## config.mk

```make
export PLATFORM = asap7
export DESIGN_NAME = vga_timing_gen_flat
export DESIGN_NICKNAME = d
export VERILOG_FILES = /design/src/rtl/vga_timing_gen_if.sv /design/src/rtl/vga_timing_gen.sv /design/src/flat_wrapper.sv
export SDC_FILE = /design/constraint.sdc
export NUM_CORES = 1
export LEC_CHECK = 0
export BUFFER_PORTS_ARGS = -buffer_cell BUFx2_ASAP7_75t_R
export CAP_MARGIN = 40
export CORE_ASPECT_RATIO = 0.75
export CORE_MARGIN = 1.5
export CORE_UTILIZATION = 35
export CORNER = TC
export DETAILED_ROUTE_END_ITERATION = 16
export PLACE_DENSITY_LB_ADDON = 0.2
export SLEW_MARGIN = 40
export SYNTH_ARGS = -nofsm -noshare
export SYNTH_HDL_FRONTEND = slang
export SYNTH_SLANG_ARGS = --single-unit
```

## constraint.sdc

```tcl
# times in ps, capacitances in fF
create_clock -name clk -period 650 [get_ports clk]
set_input_delay 130 -clock clk [delete_from_list [all_inputs] [get_ports clk]]
set_output_delay 130 -clock clk [all_outputs]
set_load 3 [all_outputs]
```

## src/rtl/vga_timing_gen_if.sv

```systemverilog
// Pixel bus of vga_timing_gen: upstream pixel request/RGB in, timed sync/DE/RGB out.
// pattern_sel is present only when VGA_TEST_PATTERN_EN is defined.
interface vga_timing_gen_if #(
    parameter int COLOR_W = 8,
    parameter int CNT_W   = 12
);
    logic               enable;
    logic [COLOR_W-1:0] red_in;
    logic [COLOR_W-1:0] green_in;
    logic [COLOR_W-1:0] blue_in;
`ifdef VGA_TEST_PATTERN_EN
    logic               pattern_sel;
`endif
    logic               pix_ce;
    logic [CNT_W-1:0]   x;
    logic [CNT_W-1:0]   y;
    logic               req;
    logic               de;
    logic               hsync;
    logic               vsync;
    logic               frame_start;
    logic               line_start;
    logic [COLOR_W-1:0] red;
    logic [COLOR_W-1:0] green;
    logic [COLOR_W-1:0] blue;

`ifdef VGA_TEST_PATTERN_EN
    modport master (
        input  enable, red_in, green_in, blue_in, pattern_sel,
        output pix_ce, x, y, req, de, hsync, vsync, frame_start, line_start, red, green, blue
    );
    modport slave (
        output enable, red_in, green_in, blue_in, pattern_sel,
        input  pix_ce, x, y, req, de, hsync, vsync, frame_start, line_start, red, green, blue
    );
`else
    modport master (
        input  enable, red_in, green_in, blue_in,
        output pix_ce, x, y, req, de, hsync, vsync, frame_start, line_start, red, green, blue
    );
    modport slave (
        output enable, red_in, green_in, blue_in,
        input  pix_ce, x, y, req, de, hsync, vsync, frame_start, line_start, red, green, blue
    );
`endif
endinterface

```

## src/rtl/vga_timing_gen.sv

```systemverilog
// Parametrised video timing generator with integer clock-enable pixel divider.
// Optional 8-bar colour test pattern is compiled in with VGA_TEST_PATTERN_EN.
module vga_timing_gen #(
    parameter int H_DISPLAY = 1920,
    parameter int H_FP      = 88,
    parameter int H_SYNC    = 44,
    parameter int H_BP      = 148,
    parameter int V_DISPLAY = 1080,
    parameter int V_FP      = 4,
    parameter int V_SYNC    = 5,
    parameter int V_BP      = 36,
    parameter bit HSYNC_POL = 1'b1,
    parameter bit VSYNC_POL = 1'b1,
    parameter int CLK_DIV   = 1,
    parameter int COLOR_W   = 8,
    parameter int CNT_W     = 12
) (
    input  logic               clk,
    input  logic               reset,
    vga_timing_gen_if.master   bus
);
    localparam int H_TOTAL = H_DISPLAY + H_FP + H_SYNC + H_BP;
    localparam int V_TOTAL = V_DISPLAY + V_FP + V_SYNC + V_BP;
    localparam int DIV_W   = (CLK_DIV > 1) ? $clog2(CLK_DIV) : 1;

    localparam logic [DIV_W-1:0] DIV_LAST = DIV_W'(CLK_DIV - 1);
    localparam logic [CNT_W-1:0] H_LAST   = CNT_W'(H_TOTAL - 1);
    localparam logic [CNT_W-1:0] V_LAST   = CNT_W'(V_TOTAL - 1);
    localparam logic [CNT_W-1:0] H_ACT    = CNT_W'(H_DISPLAY);
    localparam logic [CNT_W-1:0] V_ACT    = CNT_W'(V_DISPLAY);
    localparam logic [CNT_W-1:0] HS_BEG   = CNT_W'(H_DISPLAY + H_FP);
    localparam logic [CNT_W-1:0] HS_END   = CNT_W'(H_DISPLAY + H_FP + H_SYNC);
    localparam logic [CNT_W-1:0] VS_BEG   = CNT_W'(V_DISPLAY + V_FP);
    localparam logic [CNT_W-1:0] VS_END   = CNT_W'(V_DISPLAY + V_FP + V_SYNC);

    logic [DIV_W-1:0]   div_cnt;
    logic [CNT_W-1:0]   h_cnt;
    logic [CNT_W-1:0]   v_cnt;
    logic               pix_ce;
    logic               req;
    logic               hs_active;
    logic               vs_active;
    logic [COLOR_W-1:0] src_r;
    logic [COLOR_W-1:0] src_g;
    logic [COLOR_W-1:0] src_b;
    logic               de_q;
    logic               hsync_q;
    logic               vsync_q;
    logic               frame_start_q;
    logic               line_start_q;
    logic [COLOR_W-1:0] red_q;
    logic [COLOR_W-1:0] green_q;
    logic [COLOR_W-1:0] blue_q;

    // Gated by reset so the strobe stays low while reset is held even with CLK_DIV=1.
    assign pix_ce    = bus.enable && !reset && (div_cnt == DIV_LAST);
    assign req       = (h_cnt < H_ACT) && (v_cnt < V_ACT);
    assign hs_active = (h_cnt >= HS_BEG) && (h_cnt < HS_END);
    assign vs_active = (v_cnt >= VS_BEG) && (v_cnt < VS_END);

`ifdef VGA_TEST_PATTERN_EN
    localparam int XW = CNT_W + 3;
    logic [2:0] bar;

    assign bar = 3'(({3'b000, h_cnt} << 3) / XW'(H_DISPLAY));

    always_comb begin
        src_r = bus.red_in;
        src_g = bus.green_in;
        src_b = bus.blue_in;
        if (bus.pattern_sel) begin
            src_r = {COLOR_W{bar[2]}};
            src_g = {COLOR_W{bar[1]}};
            src_b = {COLOR_W{bar[0]}};
        end
    end
`else
    assign src_r = bus.red_in;
    assign src_g = bus.green_in;
    assign src_b = bus.blue_in;
`endif

    always_ff @(posedge clk or posedge reset) begin
        if (reset) begin
            div_cnt <= '0;
        end else if (bus.enable) begin
            div_cnt <= (div_cnt == DIV_LAST) ? '0 : div_cnt + DIV_W'(1);
        end
    end

    always_ff @(posedge clk or posedge reset) begin
        if (reset) begin
            h_cnt <= '0;
            v_cnt <= '0;
        end else if (pix_ce) begin
            if (h_cnt == H_LAST) begin
                h_cnt <= '0;
                v_cnt <= (v_cnt == V_LAST) ? '0 : v_cnt + CNT_W'(1);
            end else begin
                h_cnt <= h_cnt + CNT_W'(1);
            end
        end
    end

    // One pixel tick behind the counters; everything here shares that single stage.
    always_ff @(posedge clk or posedge reset) begin
        if (reset) begin
            de_q    <= 1'b0;
            hsync_q <= ~HSYNC_POL;
            vsync_q <= ~VSYNC_POL;
            red_q   <= '0;
            green_q <= '0;
            blue_q  <= '0;
        end else if (pix_ce) begin
            de_q    <= req;
            hsync_q <= hs_active ? HSYNC_POL : ~HSYNC_POL;
            vsync_q <= vs_active ? VSYNC_POL : ~VSYNC_POL;
            red_q   <= req ? src_r : '0;
            green_q <= req ? src_g : '0;
            blue_q  <= req ? src_b : '0;
        end
    end

    always_ff @(posedge clk or posedge reset) begin
        if (reset) begin
            frame_start_q <= 1'b0;
            line_start_q  <= 1'b0;
        end else begin
            frame_start_q <= pix_ce && (h_cnt == '0) && (v_cnt == '0);
            line_start_q  <= pix_ce && (h_cnt == '0) && (v_cnt < V_ACT);
        end
    end

    assign bus.pix_ce      = pix_ce;
    assign bus.x           = h_cnt;
    assign bus.y           = v_cnt;
    assign bus.req         = req;
    assign bus.de          = de_q;
    assign bus.hsync       = hsync_q;
    assign bus.vsync       = vsync_q;
    assign bus.frame_start = frame_start_q;
    assign bus.line_start  = line_start_q;
    assign bus.red         = red_q;
    assign bus.green       = green_q;
    assign bus.blue        = blue_q;
endmodule
```

## src/flat_wrapper.sv

```systemverilog
// flat-port wrapper written by rule: the top's interface ports become plain ports
module vga_timing_gen_flat 
#(
    parameter int H_DISPLAY = 1920,
    parameter int H_FP      = 88,
    parameter int H_SYNC    = 44,
    parameter int H_BP      = 148,
    parameter int V_DISPLAY = 1080,
    parameter int V_FP      = 4,
    parameter int V_SYNC    = 5,
    parameter int V_BP      = 36,
    parameter bit HSYNC_POL = 1'b1,
    parameter bit VSYNC_POL = 1'b1,
    parameter int CLK_DIV   = 1,
    parameter int COLOR_W   = 8,
    parameter int CNT_W     = 12
)
  (clk, reset, bus_enable, bus_red_in, bus_green_in, bus_blue_in, bus_pix_ce, bus_x, bus_y, bus_req, bus_de, bus_hsync, bus_vsync, bus_frame_start, bus_line_start, bus_red, bus_green, bus_blue);
  vga_timing_gen_if #(.COLOR_W(COLOR_W), .CNT_W(CNT_W)) bus_i ();
  input  logic clk;
  input  logic reset;
  input wire logic [$bits(bus_i.enable)-1:0] bus_enable;
  input wire logic [$bits(bus_i.red_in)-1:0] bus_red_in;
  input wire logic [$bits(bus_i.green_in)-1:0] bus_green_in;
  input wire logic [$bits(bus_i.blue_in)-1:0] bus_blue_in;
  output wire logic [$bits(bus_i.pix_ce)-1:0] bus_pix_ce;
  output wire logic [$bits(bus_i.x)-1:0] bus_x;
  output wire logic [$bits(bus_i.y)-1:0] bus_y;
  output wire logic [$bits(bus_i.req)-1:0] bus_req;
  output wire logic [$bits(bus_i.de)-1:0] bus_de;
  output wire logic [$bits(bus_i.hsync)-1:0] bus_hsync;
  output wire logic [$bits(bus_i.vsync)-1:0] bus_vsync;
  output wire logic [$bits(bus_i.frame_start)-1:0] bus_frame_start;
  output wire logic [$bits(bus_i.line_start)-1:0] bus_line_start;
  output wire logic [$bits(bus_i.red)-1:0] bus_red;
  output wire logic [$bits(bus_i.green)-1:0] bus_green;
  output wire logic [$bits(bus_i.blue)-1:0] bus_blue;
  assign bus_i.enable = bus_enable;
  assign bus_i.red_in = bus_red_in;
  assign bus_i.green_in = bus_green_in;
  assign bus_i.blue_in = bus_blue_in;
  assign bus_pix_ce = bus_i.pix_ce;
  assign bus_x = bus_i.x;
  assign bus_y = bus_i.y;
  assign bus_req = bus_i.req;
  assign bus_de = bus_i.de;
  assign bus_hsync = bus_i.hsync;
  assign bus_vsync = bus_i.vsync;
  assign bus_frame_start = bus_i.frame_start;
  assign bus_line_start = bus_i.line_start;
  assign bus_red = bus_i.red;
  assign bus_green = bus_i.green;
  assign bus_blue = bus_i.blue;
  vga_timing_gen #(.H_DISPLAY(H_DISPLAY), .H_FP(H_FP), .H_SYNC(H_SYNC), .H_BP(H_BP), .V_DISPLAY(V_DISPLAY), .V_FP(V_FP), .V_SYNC(V_SYNC), .V_BP(V_BP), .HSYNC_POL(HSYNC_POL), .VSYNC_POL(VSYNC_POL), .CLK_DIV(CLK_DIV), .COLOR_W(COLOR_W), .CNT_W(CNT_W)) u_core (.clk(clk), .reset(reset), .bus(bus_i));
endmodule
```

Word-level counts from Yosys, hierarchy flattened
Index checks and enable logic that the tools add are counted.
- add/sub/neg operators: 3
- multiply operators: 0
- divide/modulo/power cells: 0
- magnitude comparators: 6
- equality and inequality tests: 2
- shift operators: 0
- muxes and demuxes: 8
- bitwise operators: 1
- reductions and logical operators: 12
- operator list (kind ; count):
    $lt A12 B11 Y1 const B ; 3
    $add A12 B1 Y12 const B ; 2
    $ge A12 B11 Y1 const B ; 2
    $logic_not A12 Y1 ; 2
    $mux W12 ; 2
    $mux W8 ; 3
    $eq A12 B11 Y1 const B ; 1
    $eq A12 B12 Y1 const B ; 1
    $lt A12 B12 Y1 const B ; 1
    $logic_and A1 B1 Y1 ; 8
    $mux W1 ; 3
    $reduce_and A2 Y1 ; 1
    $add A1 B1 Y1 const B ; 1
    $logic_not A1 Y1 ; 1
    $not A1 Y1 ; 1
- register bits: 54
- latch bits: 0
- RAM bits: 0
- memory bits (read-only): 0
- bits of input ports: 27
- memories: 0

Logic depth before layout (Yosys ltp)
Gate-level depths: netlist (run 1).
- depth after elaboration: 5
- depth in mapped cells: 7

Least setup slack after synthesis (run 1)
No wires, ideal clock.
- kind: input port to flip-flop
- start: in reset
- end: reg u_core.v_cnt[0], in the netlist u_core.bus.y[0]
- arrival time: 486.7 ps
- required time: 622.0 ps
- slack: 135.2 ps
- stages: 6
- buffers on the path: 1
- cells stage by stage: INVx1 AND5x1 NAND2x1 BUFx2 OR3x1 OAI21x1
- word-level cells in the longest chain between the ends: 4
- RTL lines (what ; RTL line ; source):
    start, declared ; flat_wrapper.sv:21 ; input logic reset;
    $logic_not A1 Y1 (no line) ; n/a ;
    $logic_and A1 B1 Y1 (2 in a row) ; vga_timing_gen.sv:56 ; assign pix_ce = bus.enable && !reset && (div_cnt == DIV_LAST);
    $reduce_and A2 Y1 (no line) ; n/a ;
    end signal, assigned ; vga_timing_gen.sv:98 ; v_cnt <= (v_cnt == V_LAST) ? '0 : v_cnt + CNT_W'(1);
    end, declared ; vga_timing_gen.sv:38 ; logic [CNT_W-1:0] v_cnt;
No other way between the ends.
A chain may end at the register's enable or synchronous reset.

Final worst setup path (run 1)
- start: reg u_core.v_cnt[7], in the netlist u_core.bus.y[7]
- end: out bus_req
- word-level cells in the longest chain between the ends: 2
- RTL lines (what ; RTL line ; source):
    $lt A12 B11 Y1 ; vga_timing_gen.sv:57 ; assign req = (h_cnt < H_ACT) && (v_cnt < V_ACT);
    $logic_and A1 B1 Y1 ; vga_timing_gen.sv:57 ;
    end, declared ; flat_wrapper.sv:29 ; output wire logic [$bits(bus_i.req)-1:0] bus_req;
No other way between the ends.

==> results by group, run 1 <==
CTS
  – CTS Sinks: 53
  – Clock Root Buffer: BUFx4
  – Post-CTS Setup Bufs: 0
  – Maximum buffer depth of the clock tree: 2
  – Post-CTS sizing: 0
  – Num CTS Buffers: 5
  – H-tree depth: 2
  – CTS tree: built
  – CTS clk-pin slew, worst paths: 29 ps
  – Later-pin clock latency in the skew report: 58 ps
  – Cts hold-fix bufs: 0

Synth
  – Syn Area/Cell: 0.152 sq um
  – XOR/XNOR Fraction of Synth Area: 6.77%
  – Register area share after synthesis: 55.5%
  – Mapped Cells: 238
  – Syn Std Cell Area: 36.2 sq um
  – Main combinational cell family by area after synthesis: simple AND/OR/NAND/NOR gates
  – Yosys cell types: 21
  – Main area contributors after synthesis: DFFASRHQNx1 (55%), AO32x1 (8.4%), INVx1 (6.9%)
  – Area leader, netlist: DFFASRHQNx1
  – Compound-Gate Fraction of Synth Area: 13.6%
  – Area share of and/or/nand/nor cells after synthesis: 15.1%
  – Adder-cell share of the synthesized area: 0%
  – Share of the synthesized area in the top cell type: 55.5%
  – #FFs+latches synth: 53
  – Synth warn: 1

STA
  – Worst Skew: 3.62 ps
  – Slew @ Worst Pin: 153 ps
  – Final setup fails: 0
  – Post-route minimum period: 413 ps
  – WHS: 66.5 ps
  – Period utilization: 63.5%
  – Max Slew Vio Count: 0
  – RSZ-0062 raised after global routing: no
  – Max Freq: 2.42 GHz
  – Hold Violations, Final: 0
  – Slew Limit Headroom: 52.3%
  – Final setup TNS: 0 ps

Setup path
  – CP Launch Type: flip-flop
  – Crit Path Max Fanout: 6
  – Endpoint class of the critical path: primary output
  – FF-to-FF path depth: 5
  – Worst reg2reg path startpoint: u_core.bus.x[0]
  – Crit path from: u_core.bus.y[7]
  – Crit path kind: reg2out
  – WP data required: 520 ps
  – Critical Path AT: 283 ps

Placed design
  – Buffers on Ports: 81
  – Dpl hpwl: 616 um
  – Final weighted congestion in routability-driven placement: 0.525

Floorplanning
  – Die X-Extent: 14.7 um
  – Die H: 11.8 um
  – CORE AREA: 101 sq um
  – I/O pin count: 82
  – Die footprint: 174 sq um
  – Initial Util: 35.8%
  – Site Rows: 32

Pwr
  – Static leakage: 33.6 nW
  – Total Power: 0.000190 W
  – Max VDD drop: 1.41 mV
  – Power per standard cell area: 4090 mW/mm^2

Global routing
  – Total grt overflow: 0
  – First-pass GRT wire length: 1280 um
  – M4 Resource Use GR: 2.07%
  – Largest net degree at the start of global routing: 39
  – M3 Use GR: 11.5%
  – GRT Total Usage: 5.71%
  – GR Layer Usage M2: 12.1%
  – GRT Max-Usage Layer: M2
  – Vias in the first global route: 2641

Layout
  – Fin util: 45.9%
  – Multi-input gate area: 12.8 sq um
  – Nets: 397
  – Antenna Cells: 0
  – # fillers: 560
  – Storage element area: 20.1 sq um
  – Fraction of layout cells with a size suffix above 1: 32.4%
  – Layout area overhead: 28.4%

Detailed routing
  – Post-route ant nets: 0
  – Final WL: 800 um
  – Drt pass-1 iters: 4
  – Initial drt markers: 55
  – Total number of vias: 2740
  – WL/cell: 1.84 um
  – Drt drc: 0
  – Vias per cell: 6.31

Worst hold path
  – HP Start: u_core.bus.blue[5]
  – Hold Path Depth: 2
  – Worst hold path type: reg2reg

Run status
  – Status: complete, no violations

Flow run
  – Max-cap violations: 0
==> report_power, final <==
group / internal, W / leakage, nW / switching (W)
Clock: 0.0000212 / 0.981 / 0.0000292
Combinational: 0.0000241 / 24.2 / 0.0000257
Sequential: 0.0000754 / 8.39 / 0.0000144
==> flip-flops by register name, indices dropped and copies added, names as in the netlist <==
| name | flops |
|---|---|
| u_core.bus.x | 12 |
| u_core.bus.y | 12 |
| u_core.bus.blue | 8 |
| u_core.bus.green | 8 |
| u_core.bus.red | 8 |
| u_core.bus.de | 1 |
| u_core.bus.frame_start | 1 |
| u_core.bus.hsync | 1 |
| u_core.bus.line_start | 1 |
| u_core.bus.vsync | 1 |
==> critical path, cell delays in order (launching register included) <==
cell and delay, ps:
DFFASRHQNx1 83, AND4x1 48, AO32x1 38, AND3x1 30, BUFx2 25
==> Yosys cell counts <==
cell type and number:
NOR2x1 8, BUFx2 10, XNOR2x2 12, AO21x1 6, OAI21x1 7, AND5x1 4
OR4x1 8, OR3x1 9, OR4x2 2, AND4x1 7, NAND2x1 3, AO32x1 26
TIEHIx1 1, AND2x2 9, DFFASRHQNx1 53, INVx1 57, OA211x2 3, OR2x2 1
AND3x1 7, XNOR2x1 3, OA21x2 2
==> worst paths after layout <==
check / endpoint / slack [ps]
worst max-delay path: bus_req / 237
worst min-delay path: u_core.bus.blue[5] / 66
worst max register to register: u_core.bus.x[10] / 316
worst min register to register: u_core.bus.blue[5] / 66
max in group asynchronous: u_core.bus.blue[3] / 457
min in group asynchronous: u_core.bus.y[8] / 87
==> through the flow <==
| step | worst slack, ps | instances | cell area [sq um] |
|---|---|---|---|
| 2_1_floorplan | 135 | 290 | 38.5 |
| 3_3_place_gp | 195 | 427 | 45.7 |
| 3_5_place_dp | 192 | 427 | 45.7 |
| 4_1_cts | 235 | 434 | 46.5 |
| 5_1_grt | 227 | 434 | 46.5 |
| 6_report | 237 | 434 | 46.5 |
==> cell type report <==
type	count	area share (%)
clock inverters	1	0.157
repair buffers	83	13.1
multi-input cells	117	27.6
inverters	57	5.39
clock buffers	6	1.54
tie cells	53	4.99
flip-flops and latches	53	43.2
well taps	64	4.01
==> cells in the final DEF (no fill, tap or decap) <==
cell type | netlist | layout
OA21x2 | 2 | 2
TIEHIx1 | 1 | 53
BUFx3 | 0 | 2
BUFx10 | 0 | 1
AND2x2 | 9 | 9
OR3x1 | 9 | 9
NOR2x1 | 8 | 8
INVx2 | 0 | 1
AND5x1 | 4 | 4
OA211x2 | 3 | 3
OR4x2 | 2 | 2
AND4x1 | 7 | 7
INVx3 | 0 | 1
AO32x1 | 26 | 26
NAND2x1 | 3 | 3
XNOR2x2 | 12 | 12
AND3x1 | 7 | 7
OR2x2 | 1 | 1
OAI21x1 | 7 | 7
OR4x1 | 8 | 8
BUFx4 | 0 | 5
XNOR2x1 | 3 | 3
DFFASRHQNx1 | 53 | 53
AO21x1 | 6 | 6
INVx1 | 57 | 56
BUFx2 | 10 | 81
==> cell families (layout without fill, tap and decap cells) <==
kind of cell	after synthesis	in the layout
buffers and inverters	67	147
and+or+nand+nor	58	58
DFF	53	53
AOI/OAI and AO/OA	44	44
xor gates and xnor gates	15	15
other	1	53
==> per-layer routing <==
metal,routed length (um),vias to the layer above
M7,0,-
M6,0,0
M5,61,0
M4,74,60
M3,379,185
M2,285,1483
M1,-,1012
Note: power is estimated with default switching activity, not from simulation.
==> inputs of run 2 (changes only) <==
- clock period: 650 -> 420 ps (I/O delays scaled with it)
==> run 2 against run 1 <==
Hold slack worse by 33 ps. Sequential power grew 55%. First-iteration DRC count grew 93%. Clock power up 49%. Critical path depth unchanged. Sequential share of layout area is 0.068 points lower. Flip-flop and latch count is the same. Worst setup slack worse by 190 ps. Via count grew 1.4%. Register-to-register slack got worse by 230 ps. Wire length rose by 3.8%. Critical path type unchanged. Highest routed layer unchanged.
==> results by group, run 2 (synthesis results as in run 1) <==
STA
  – Max Slew Vio Count: 0 (unchanged)
  – Final setup TNS: 0 ps (unchanged)
  – PnR worst setup slack: 50.5 ps (-187 ps)
  – Final setup fails: 0 (unchanged)
  – Max Freq: 2.71 GHz
  – Period utilization: 88.0%
  – Post-route minimum period: 370 ps
  – Worst Skew: 4.27 ps (+0.646 ps)
  – RSZ-0062 raised after global routing: no
  – Slew Limit Headroom: 61.5% (+9.2 points)
  – Slew @ Worst Pin: 123 ps (-29.4 ps)
  – Hold Violations, Final: 0 (unchanged)

Placed design
  – Area after DPL: 45.9 sq um (+0.32%)
  – Buffers on Ports: 81 (unchanged)
  – Dpl hpwl: 624 um (+1.3%)
  – Pre-CTS WS: 78.7 ps (-113 ps)
  – Final weighted congestion in routability-driven placement: 0.529 (+0.74%)

Layout
  – Antenna Cells: 0 (unchanged)
  – # fillers: 537 (-4.1%)
  – Most common cell after layout, fill and taps aside: BUFx2
  – Commonest non-fill, non-tap cells in the layout: BUFx2 (81), INVx1 (56), DFFASRHQNx1 (53), TIEHIx1 (53), AO32x1 (26)
  – Layout area overhead: 28.6%
  – Fraction of layout cells with a size suffix above 1: 32.4% (unchanged)
  – Fin util: 46.0% (+0.072 points)
  – Nets: 398 (+0.25%)
  – Post-route design area: 46.6 sq um (+0.16%)

CTS
  – H-tree depth: 2 (unchanged)
  – Later-pin clock latency in the skew report: 58 ps (about the same)
  – CTS clk-pin slew, worst paths: 28 ps (about the same)
  – Clock Root Buffer: BUFx4
  – Post-CTS Setup Bufs: 0 (unchanged)
  – Maximum buffer depth of the clock tree: 2 (unchanged)
  – CTS Sinks: 53 (unchanged)
  – Post-CTS sizing: 0 (unchanged)
  – Cts hold-fix bufs: 0 (unchanged)
  – CTS tree: built
  – Num CTS Buffers: 5 (unchanged)

Floorplanning
  – Site Rows: 32 (unchanged)
  – I/O pin count: 82 (unchanged)
  – Die X-Extent: 14.7 um (unchanged)
  – Die footprint: 174 sq um (unchanged)
  – Initial Util: 35.8% (unchanged)
  – Die H: 11.8 um (unchanged)
  – CORE AREA: 101 sq um (unchanged)

Global routing
  – Total grt overflow: 0 (unchanged)
  – GRT Total Usage: 5.89% (+0.18 points)
  – First-pass GRT wire length: 1300 um (+1.2%)
  – Largest net degree at the start of global routing: 46 (+18%)
  – Vias in the first global route: 2575 (-2.5%)

Pwr
  – Max VDD drop: 1.89 mV (+34%)
  – Static leakage: 33.7 nW (+0.45%)
  – Power per standard cell area: 6250 mW/mm^2 (+53%)

Detailed routing
  – Initial drt markers: 106 (+93%)
  – Post-route ant nets: 0 (unchanged)
  – Drt pass-1 iters: 2 (-2)
  – Vias per cell: 6.40 (+1.4%)
  – Final WL: 830 um (+3.8%)
  – Total number of vias: 2777 (+1.4%)
  – Drt drc: 0 (unchanged)
  – WL/cell: 1.91 um (+3.8%)

Setup path
  – Max stage delay on crit path: 81 ps (-2 ps)
  – WP data required: 336 ps (-184 ps)
  – Critical-path top delay cell: DFFASRHQNx1
  – Crit Path Max Fanout: 6 (unchanged)
  – Buf+Inv Stages, Crit Path: 1 (unchanged)
  – CP Launch Type: flip-flop
  – Endpoint class of the critical path: primary output
  – Crit path kind: reg2out
  – Critical Path AT: 286 ps (+3 ps)
  – Top delay family on crit path: flip-flops
  – CP cell instances: AND4x1 > AO32x1 > AND3x1 > BUFx2
  – FF-to-FF setup slack: 85 ps (-232 ps)

Worst hold path
  – Worst hold path type: in2async

Run status
  – Status: complete, no violations

Flow run
  – Max-cap violations: 0 (unchanged)
[run 2: layer usage]
layer  up-vias  global-route usage [%]  routed length, um
M1        1012                       -                  -
M3         196                    10.8                359
M5           0                    2.60                 71
M7           -                       0                  0
M2        1506                    13.8                326
M6           0                       0                  0
M4          63                    1.93                 73
[run 2: worst register-to-register path: stages (launching register included)]
cell	delay (ps)
DFFASRHQNx1	91
OR3x1	47
OR4x2	57
OR4x2	62
OR4x1	47
XNOR2x1	15
[run 2: report_power, final]
group          total [W]  switching [W]  internal, W
sequential      0.000139      0.0000222     0.000117
clock          0.0000748      0.0000430    0.0000318
combinational  0.0000774      0.0000398    0.0000376
total           0.000291       0.000105     0.000186
[run 2: path summary, 6_finish.rpt]
path / startpoint / endpoint / depth (start not counted)
setup / recovery: u_core.bus.y[7] / bus_req / 4
hold / removal: reset / u_core.bus.y[9] / 2
setup reg to reg: u_core.bus.x[0] / u_core.bus.x[10] / 5
hold reg to reg: u_core.bus.red[5] / u_core.bus.red[5] / 2
max in group asynchronous: reset / u_core.bus.blue[3] / 3
min in group clk: bus_green_in[3] / u_core.bus.green[3] / 2
[run 2: area by class of cell]
type                       instances  area, sq um  share of cell area, %
sequential                        53         20.1                   43.1
multi-input combinational        117         12.8                   27.6
timing repair buffer              84         6.23                   13.4
inverter                          57         2.51                   5.39
tie                               53         2.32                   4.98
tap                               64         1.87                   4.01
clock buffer                       6        0.714                   1.53
[run 2: through the flow]
step / std cells / hold slack (ps) / power, W
after global placement: 428 / 67.4 / 0.000220
after global routing: 434 / 34.3 / 0.000302
after CTS: 434 / 33.5 / 0.000294
after floorplan: 290 / 64.7 / 0.000197
after detailed placement: 428 / 67.9 / 0.000220
final: 434 / 33.9 / 0.000291
==> inputs of run 3 (changes only) <==
- CORE_UTILIZATION: 35 -> 45
==> run 3 against run 2 <==
Wire length fell by 3.7%. Non-clock buffer count rose by 1. Cell area fell by 0.66%. Critical path depth did not move. Largest cell class unchanged. Sequential power barely moved. Via count fell by 0.86%. Core utilization rose by 13 points. Clock power fell by 14%. Combinational power barely moved.
==> results by group, run 3 (synthesis results as in run 1) <==
STA
  – Max Freq: 2.67 GHz (-1.4%)
  – Worst Skew: 6.30 ps (+2.03 ps)
  – RSZ-0062 raised after global routing: no
  – Final setup fails: 0 (unchanged)
  – WHS: 33.6 ps (-0.337 ps)
  – Slew Limit Headroom: 63.6% (+2.1 points)
  – Slew @ Worst Pin: 117 ps (-6.71 ps)
  – Post-route minimum period: 375 ps (+5.38 ps)
  – Final setup TNS: 0 ps (unchanged)
  – Period utilization: 89.3% (+1.3 points)
  – Max Slew Vio Count: 0 (unchanged)
  – Hold Violations, Final: 0 (unchanged)

Layout
  – Fraction of layout cells with a size suffix above 1: 33.0% (+0.54 points)
  – Nets: 399 (+0.25%)
  – Fin cells: 429 (-1.2%)
  – Layout area overhead: 27.8%
  – Antenna Cells: 0 (unchanged)
  – Commonest non-fill, non-tap cells in the layout: BUFx2 (87), INVx1 (56), DFFASRHQNx1 (53), TIEHIx1 (53), AO32x1 (26)
  – Most common cell after layout, fill and taps aside: BUFx2

Setup path
  – CP Launch Type: flip-flop
  – Critical-path top delay cell: DFFASRHQNx1
  – Crit Path Max Fanout: 6 (unchanged)
  – Critical Path AT: 291 ps (+5 ps)
  – Crit path kind: reg2out
  – RR Endpoint: u_core.bus.x[10]
  – FF-to-FF setup slack: 82 ps (-3 ps)
  – CP cell instances: AND4x1 > AO32x1 > AND3x1 > BUFx2
  – Max stage delay on crit path: 86 ps (+5 ps)
  – Worst reg2reg path startpoint: u_core.bus.x[0]
  – WP data required: 336 ps (about the same)
  – Endpoint class of the critical path: primary output
  – FF-to-FF path depth: 5 (unchanged)

Placed design
  – Final weighted congestion in routability-driven placement: 0.534 (+0.91%)
  – Buffers on Ports: 81 (unchanged)
  – Placed cells: 421 (-1.6%)
  – Dpl hpwl: 610 um (-2.2%)

CTS
  – Cts hold-fix bufs: 0 (unchanged)
  – Clock Root Buffer: BUFx2
  – Later-pin clock latency in the skew report: 58 ps (about the same)
  – CTS clk-pin slew, worst paths: 47 ps (+20 ps)
  – CTS Sinks: 53 (unchanged)
  – H-tree depth: 2 (unchanged)
  – Post-CTS sizing: 0 (unchanged)
  – Post-CTS Setup Bufs: 0 (unchanged)
  – CTS tree: built
  – Maximum buffer depth of the clock tree: 2 (unchanged)
  – Num CTS Buffers: 5 (unchanged)

Global routing
  – Vias in the first global route: 2468 (-4.2%)
  – First-pass GRT wire length: 1240 um (-4.5%)
  – Total grt overflow: 0 (unchanged)
  – Largest net degree at the start of global routing: 29 (-37%)
  – GRT Total Usage: 6.66% (+0.77 points)

Pwr
  – Power per standard cell area: 6050 mW/mm^2 (-3.3%)
  – Max VDD drop: 2.66 mV (+41%)
  – Total Power: 0.000280 W (-3.9%)
  – Static leakage: 33.4 nW (-0.86%)

Floorplanning
  – Initial Util: 46.4% (+11 points)
  – Die H: 10.8 um (-8.8%)
  – Die footprint: 144 sq um (-17%)
  – Die X-Extent: 13.4 um (-9.4%)
  – Site Rows: 28 (-13%)
  – CORE AREA: 78.0 sq um (-23%)
  – I/O pin count: 82 (unchanged)

Detailed routing
  – Drt drc: 0 (unchanged)
  – Post-route ant nets: 0 (unchanged)
  – Initial drt markers: 80 (-25%)
  – Final WL: 799 um (-3.7%)
  – Drt pass-1 iters: 2 (unchanged)
  – Total number of vias: 2753 (-0.86%)
  – WL/cell: 1.86 um (-2.6%)
  – Vias per cell: 6.42 (+0.29%)

Worst hold path
  – Worst hold path type: in2async

Flow run
  – Max-cap violations: 0 (unchanged)

Run status
  – Status: complete, no violations
## run 3: final cells by class
| cell class | instances | area, sq um |
|---|---|---|
| Tie cell | 53 | 2.32 |
| Clock inverter | 2 | 0.175 |
| Multi-Input combinational cell | 117 | 12.8 |
| Timing Repair Buffer | 85 | 6.25 |
| Inverter | 57 | 2.51 |
| Tap cell | 56 | 1.63 |
| Fill cell | 451 | 31.7 |
| Sequential cell | 53 | 20.1 |
| Clock buffer | 6 | 0.437 |
## run 3: worst max-delay path by stage
stage,startpoint,cells past startpoint,endpoint
floorplan,reset,6,u_core.bus.y[0]
finish,u_core.bus.y[7],4,bus_req
CTS,u_core.bus.y[7],4,bus_req
detailed placement,reset,6,u_core.bus.y[9]
global placement,reset,6,u_core.bus.y[9]
global route,u_core.bus.y[7],4,bus_req
## run 3: through the flow
stage | cell area, sq um | utilization, % | setup slack (ps)
6_report | 46.3 | 59.3 | 45.1
5_1_grt | 46.3 | 59.3 | 39.2
3_5_place_dp | 45.7 | 58.5 | 74.4
4_1_cts | 46.3 | 59.3 | 47.3
3_3_place_gp | 45.7 | 58.5 | 77.6
2_1_floorplan | 38.5 | - | 50.5
## run 3: critical path: cells and delay by family (launching register included)
family / cells / cell delay (ps)
flops: 1 / 86
buf+inv: 1 / 25
simple gates: 2 / 81
compound gates: 1 / 40
## run 3: metal layers
metal	GRT usage [%]	vias up	routed length (um)	share of wire (%)
M2	15.3	1479	292	37
M4	2.23	60	84	11
M5	3.07	0	63	7.9
M7	0	-	0	0
M6	0	0	0	0
M3	12.2	198	359	45
M1	-	1016	-	-
## run 3: where the power goes
part	total, W	internal, W	switching (W)
Combinational	0.0000775	0.0000376	0.0000398
Sequential	0.000138	0.000116	0.0000216
Clock	0.0000646	0.0000170	0.0000476
